File: src/rtl/k2_prog_mem.sv
// -----------------------------------------------------------------------------
// k2_prog_mem
//
// Run-time loadable instruction memory for the K2 core. Holds NUM_BANKS
// independent program banks of DEPTH = 2**ADDR_W words each. Banks are filled
// through a valid/ready load stream and read through a registered fetch port
// with one cycle of latency.
//
// Optional feature: define K2_PROG_MEM_CHECKSUM_EN to add the load_csum input.
// A running XOR of the accepted words is then compared against load_csum when
// load_last is accepted. A mismatch flags load_err and leaves the bank empty.
//
// Ports:
//   clk         system clock, rising edge
//   rst         synchronous, active-high reset
//   rd_en       fetch request
//   rd_bank     bank to fetch from
//   rd_addr     fetch address (PC)
//   inst        fetched instruction, registered
//   inst_valid  inst holds the result of the previous cycle's fetch
//   load_start  one-cycle pulse that begins loading bank load_bank
//   load_bank   target bank, sampled with load_start
//   load_valid  load_data is valid
//   load_data   instruction word to store
//   load_last   marks the final word, qualified by load_valid
//   load_csum   expected XOR of all words (checksum build only)
//   load_ready  a word is accepted this cycle
//   busy        a load is in progress
//   load_done   one-cycle pulse when a load completes cleanly
//   load_err    sticky error flag, cleared by the next load_start or rst
//   prog_len    stored length of rd_bank
// -----------------------------------------------------------------------------
module k2_prog_mem #(
    parameter int                INST_W    = 8,
    parameter int                ADDR_W    = 4,
    parameter int                NUM_BANKS = 4,
    parameter int                BANK_W    = 2,
    parameter logic [INST_W-1:0] FILL_INST = 8'h00
) (
    input  logic              clk,
    input  logic              rst,
    input  logic              rd_en,
    input  logic [BANK_W-1:0] rd_bank,
    input  logic [ADDR_W-1:0] rd_addr,
    output logic [INST_W-1:0] inst,
    output logic              inst_valid,
    input  logic              load_start,
    input  logic [BANK_W-1:0] load_bank,
    input  logic              load_valid,
    input  logic [INST_W-1:0] load_data,
    input  logic              load_last,
`ifdef K2_PROG_MEM_CHECKSUM_EN
    input  logic [INST_W-1:0] load_csum,
`endif
    output logic              load_ready,
    output logic              busy,
    output logic              load_done,
    output logic              load_err,
    output logic [ADDR_W:0]   prog_len
);

    // state | meaning
    // IDLE  | no load active; waiting for load_start
    // LOAD  | accepting words into the latched bank
    // DONE  | one-cycle load_done pulse after a clean load_last
    typedef enum logic [1:0] {
        ST_IDLE = 2'd0,
        ST_LOAD = 2'd1,
        ST_DONE = 2'd2
    } state_t;

    localparam int              DEPTH    = 2 ** ADDR_W;
    localparam logic [BANK_W:0] BANK_LIM = (BANK_W + 1)'(NUM_BANKS);
    localparam logic [ADDR_W:0] FULL_LEN = (ADDR_W + 1)'(DEPTH);

    state_t              state;
    state_t              state_nxt;
    logic [BANK_W-1:0]   bank_q;
    logic [ADDR_W-1:0]   wptr;
    logic [INST_W-1:0]   mem   [NUM_BANKS][DEPTH];
    logic [ADDR_W:0]     len_q [NUM_BANKS];

    logic                accept;
    logic                start_ok;
    logic                start_bad;
    logic                fin_ok;
    logic                fin_bad;
    logic                ovf;
    logic                csum_ok;
    logic                rd_bank_ok;
    logic                load_bank_ok;
    logic [INST_W-1:0]   fetch_word;

    assign rd_bank_ok   = ({1'b0, rd_bank} < BANK_LIM);
    assign load_bank_ok = ({1'b0, load_bank} < BANK_LIM);

    // ---------------------------------------------------------------- checksum
`ifdef K2_PROG_MEM_CHECKSUM_EN
    logic [INST_W-1:0] csum_q;

    always_ff @(posedge clk) begin
        if (rst) begin
            csum_q <= '0;
        end else if (start_ok) begin
            csum_q <= '0;
        end else if (accept) begin
            csum_q <= csum_q ^ load_data;
        end
    end

    // Includes the word arriving with load_last, which is not yet in csum_q.
    assign csum_ok = ((csum_q ^ load_data) == load_csum);
`else
    assign csum_ok = 1'b1;
`endif

    // --------------------------------------------------------------------- FSM
    always_comb begin
        state_nxt = state;
        accept    = 1'b0;
        start_ok  = 1'b0;
        start_bad = 1'b0;
        fin_ok    = 1'b0;
        fin_bad   = 1'b0;
        ovf       = 1'b0;
        case (state)
            ST_IDLE: begin
                if (load_start) begin
                    if (load_bank_ok) begin
                        start_ok  = 1'b1;
                        state_nxt = ST_LOAD;
                    end else begin
                        start_bad = 1'b1;
                    end
                end
            end
            ST_LOAD: begin
                accept = load_valid;
                if (load_valid) begin
                    if (load_last) begin
                        if (csum_ok) begin
                            fin_ok    = 1'b1;
                            state_nxt = ST_DONE;
                        end else begin
                            fin_bad   = 1'b1;
                            state_nxt = ST_IDLE;
                        end
                    end else if (wptr == '1) begin
                        // Bank is full and the stream has not ended.
                        ovf       = 1'b1;
                        state_nxt = ST_IDLE;
                    end
                end
            end
            ST_DONE: begin
                state_nxt = ST_IDLE;
            end
            default: begin
                state_nxt = ST_IDLE;
            end
        endcase
    end

    assign load_ready = (state == ST_LOAD);
    assign busy       = (state == ST_LOAD);
    assign load_done  = (state == ST_DONE);

    always_ff @(posedge clk) begin
        if (rst) begin
            state    <= ST_IDLE;
            bank_q   <= '0;
            wptr     <= '0;
            load_err <= 1'b0;
            for (int i = 0; i < NUM_BANKS; i++) begin
                len_q[i] <= '0;
            end
        end else begin
            state <= state_nxt;
            if (start_ok) begin
                bank_q           <= load_bank;
                wptr             <= '0;
                load_err         <= 1'b0;
                // Empty the bank up front so a partial load never exposes
                // the previous program.
                len_q[load_bank] <= '0;
            end
            if (start_bad) begin
                load_err <= 1'b1;
            end
            if (accept) begin
                wptr <= wptr + ADDR_W'(1);
            end
            if (fin_ok) begin
                len_q[bank_q] <= {1'b0, wptr} + (ADDR_W + 1)'(1);
            end
            if (fin_bad) begin
                load_err      <= 1'b1;
                len_q[bank_q] <= '0;
            end
            if (ovf) begin
                load_err      <= 1'b1;
                len_q[bank_q] <= FULL_LEN;
            end
        end
    end

    // Array contents are deliberately not reset; len_q gates visibility.
    always_ff @(posedge clk) begin
        if (!rst && accept) begin
            mem[bank_q][wptr] <= load_data;
        end
    end

    // ------------------------------------------------------------------- fetch
    always_comb begin
        fetch_word = FILL_INST;
        if (rd_bank_ok && !(state == ST_LOAD && rd_bank == bank_q)
            && ({1'b0, rd_addr} < len_q[rd_bank])) begin
            fetch_word = mem[rd_bank][rd_addr];
        end
    end

    always_ff @(posedge clk) begin
        if (rst) begin
            inst       <= FILL_INST;
            inst_valid <= 1'b0;
        end else begin
            inst_valid <= rd_en;
            if (rd_en) begin
                inst <= fetch_word;
            end
        end
    end

    assign prog_len = rd_bank_ok ? len_q[rd_bank] : '0;

endmodule

File: config.mk
export PLATFORM = asap7
export DESIGN_NAME = k2_prog_mem
export DESIGN_NICKNAME = d
export VERILOG_FILES = /design/src/rtl/k2_prog_mem.sv
export SDC_FILE = /design/constraint.sdc
export NUM_CORES = 1
export LEC_CHECK = 0
export ABC_AREA = 1
export BUFFER_PORTS_ARGS = -buffer_cell BUFx2_ASAP7_75t_R
export CAP_MARGIN = 20
export CELL_PAD_IN_SITES_DETAIL_PLACEMENT = 0
export CELL_PAD_IN_SITES_GLOBAL_PLACEMENT = 1
export CORE_UTILIZATION = 50
export CORNER = BC
export CTS_BUF_LIST = BUFx4_ASAP7_75t_R BUFx8_ASAP7_75t_R
export DETAILED_ROUTE_END_ITERATION = 10
export GPL_ROUTABILITY_DRIVEN = 0
export PLACE_DENSITY_LB_ADDON = 0.08
export SETUP_SLACK_MARGIN = 30.0
export SYNTH_ARGS = -nofsm -noshare
export SYNTH_HDL_FRONTEND = slang
export SYNTH_SLANG_ARGS = --single-unit
File: constraint.sdc
# times in ps, capacitances in fF
create_clock -name clk -period 410 [get_ports clk]
set_clock_uncertainty 10 [all_clocks]
set_input_delay 61.5 -clock clk [delete_from_list [all_inputs] [get_ports clk]]
set_output_delay 61.5 -clock clk [all_outputs]
set_load 1 [all_outputs]
==> run summary <==
post-layout util: 52.7%
CTS tree: done
Hold Path Class: input pin to register
area share of the largest cell type after synthesis: 38.3%
Worst Setup Start Kind: input pin
post-placement cell area: 417 µm²
Mapped Area: 419 µm²
initial DRC count: 416
M4 WL: 802 µm
highest clock rate: 2900 MHz
DIE AREA: 958 µm²
# setup viols final: 0
Multi-input gate area: 219 µm²
CTS root buf: BUFx8
# IOs: 40
Detailed Place HPWL: 6.55 mm
Min-Delay Path Depth: 3
cell area power density: 10300 mW/mm²
Post-CTS Repair Setup Buffers: 0
Crit Path Class: input pin to primary output
Min Hold Slack: 6.63 ps
overall overflow remaining after global route: 0
CORE AREA: 827 µm²
Via Count: 28.3k
Post-Syn Area per Cell: 0.121 µm²
Final ANT Viol Nets: 0
Hold Path End: bank_q[0]$_SDFFE_PP0P_
Critical Path Max Stage Delay: 42 ps
top sig layer: M5
maximum VDD drop: 3.73 mV
WL M3: 4.88 mm
gate count of the mapped netlist: 3456
CP Cell Sequence: BUFx6f -> INVx3 -> BUFx6f -> OR2x2 -> NAND3x1 -> AND2x2 -> BUFx2
Critical-path top delay cell: INVx3
via/cell ratio: 7.62
leading area contributor after synthesis: DFFHQNx1
Final Hold Viols: 0
distinct cell type count after synthesis: 32
Synth Register Bits: 550
Clk Latency, worst-skew pair: 70 ps
H-tree lvl count: 3
status: completed
fin crit share: 84.2%
Area growth syn-to-layout: 4.05%
DRT M2 WL: 4.17 mm
Hold Crit Start: load_bank[0]
Reg-to-Reg End: mem[1][101]$_DFFE_PP_
setup ws final: 64.7 ps
R2R Setup Slk: 126 ps
cell area after layout: 436 µm²
clock transition at the registers of the reported paths: 12 ps
number of max-cap violations: 0
Data arrival, critical path: 274 ps
total wire length: 10.0 mm
die height: 31.0 µm
post-layout minimum cycle time: 345 ps
register area: 160 µm²
Resize count post-CTS: 0
cell mode on critical path: BUFx6f
Crit Path Max Fanout: 43
R2R Path Start: bank_q[1]$_SDFFE_PP0P_
iteration count of the initial detailed-routing pass: 4
yosys warns: 1
CP Capture Type: primary output
syn_nets: 3478
setup tns final: 0 ps
# diodes: 0
CTS buffer count: 69
Setup WS pre-CTS: 49.2 ps
vias in the first global route: 25.0k
clk sinks: 550
largest cells by area after synthesis: DFFHQNx1 38%, NAND2x1 11%, AOI21x1 10%
Static Leak: 278 nW
Port Buffers: 39
DIE WIDTH: 31.0 µm
Required @ worst endpoint: 339 ps
max-slew violation count: 0
Worst Tran Pin Value: 176 ps
DR WL/cell: 2.69 µm
initial core utilization: 50.7%
register area share after synthesis: 38.3%
nets@finish: 3425
# rows: 106
Reg2Reg Depth: 5
pin count of the biggest net entering global routing: 53
CTS max path bufs: 3
DRC viols: 0
Slew headroom: 44.9%
first-pass GRT wire length: 14.8 mm
Total Routing Usage GR: 12.4%
fraction of layout cells with a size suffix above 1: 16.4%
Fillers: 4544
RSZ-0062 raised after global routing: false
==> worst max path at each step <==
stage	from	endpoint	slack, ps	cells after the start
2_1_floorplan	rd_bank[1]	inst[2]$_SDFFE_PP0P_	166	12
3_3_place_gp	rd_bank[0]	inst[6]$_SDFFE_PP0P_	50	11
3_5_place_dp	rd_bank[0]	inst[1]$_SDFFE_PP0P_	49	11
4_1_cts	rd_bank[0]	prog_len[1]	77	7
5_1_grt	rd_bank[0]	prog_len[1]	63	7
6_report	rd_bank[0]	prog_len[1]	65	7
==> layer usage <==
layer / track usage (%) / vias up
M6: 0 / 0
M5: 1.88 / 0
M7: 0 / -
M4: 2.24 / 142
M2: 30.9 / 15964
M3: 25.4 / 1401
M1: - / 10835
==> cells by family (layout without fill, tap and decap cells) <==
family | Yosys count | after routing | share of synthesized area, %
AOI/OAI and AO/OA | 1125 | 1125 | 28.0
and+or+nand+nor | 1102 | 1102 | 24.3
buffers and inverters | 678 | 674 | 9.46
xor gates and xnor gates | 1 | 1 | 0.0383
DFF | 550 | 550 | 38.3
==> synthesized netlist by cell type <==
cell	instances
OAI22x1	15
BUFx4f	15
AND3x4	15
NAND2x1	549
BUFx6f	9
AO32x1	2
BUFx5	7
NAND2x2	56
AND2x2	32
AO21x2	1
XOR2x2	1
OR3x1	2
INVx1	432
OR2x2	4
BUFx4	11
BUFx3	66
NAND3x1	1
AOI211x1	2
BUFx2	132
OA21x2	201
AND2x4	1
AO22x1	2
NOR2x2	3
INVx2	6
NOR2x1	402
DFFHQNx1	550
AOI22x1	1
OAI21x1	127
AO21x1	400
AOI21x1	374
AND3x1	36
AND3x2	1
==> power by group <==
part | internal (mW) | switching (mW) | leakage [nW]
clock network | 1.13 | 0.761 | 15.8
registers | 2.08 | 0.0167 | 85.4
logic | 0.154 | 0.333 | 177
==> through the flow <==
| step | power [mW] | std cells |
|---|---|---|
| 2_1_floorplan | 2.57 | 3456 |
| 3_3_place_gp | 2.65 | 3594 |
| 3_5_place_dp | 2.65 | 3594 |
| 4_1_cts | 4.49 | 3718 |
| 5_1_grt | 4.58 | 3718 |
| 6_report | 4.48 | 3718 |
==> state kept, by name, summed over array words and instances, names as in the netlist <==
register    count
inst            8
bank_q          2
inst_valid      1
load_err        1
mem           512
len_q          20
wptr            4
state           2
==> critical path: cells and delay by family <==
kind,cells,cell delay (ps)
buffers and inverters,4,115
AND/OR/NAND/NOR,3,66
==> cell type report <==
cell class / count / area share [%]
sequential: 550 / 36.8
clock buffer: 114 / 4.17
timing repair buffer: 116 / 2.47
tap: 266 / 1.78
multi-input combinational: 2228 / 50.2
clock inverter: 6 / 0.0969
inverter: 438 / 4.47
==> placed cells by master (no fill, tap or decap), drive strengths merged, types with 2 or more instances in the layout <==
cell type / instances
OAI21: 127
AO21: 401
OA21: 201
OR2: 4
AND3: 52
AOI211: 2
AO32: 2
NOR2: 405
OR3: 2
AND2: 33
DFFHQN: 550
INV: 444
AO22: 2
NAND2: 605
BUF: 230
OAI22: 15
AOI21: 374
==> what timing repair did <==
action / 4_1_cts / 5_1_grt
hold buffers: 4 / 0
hold endpoints to repair: 5 / 0
setup endpoints to repair: 0 / 0
No activity file was read; power rests on OpenSTA's default activity.
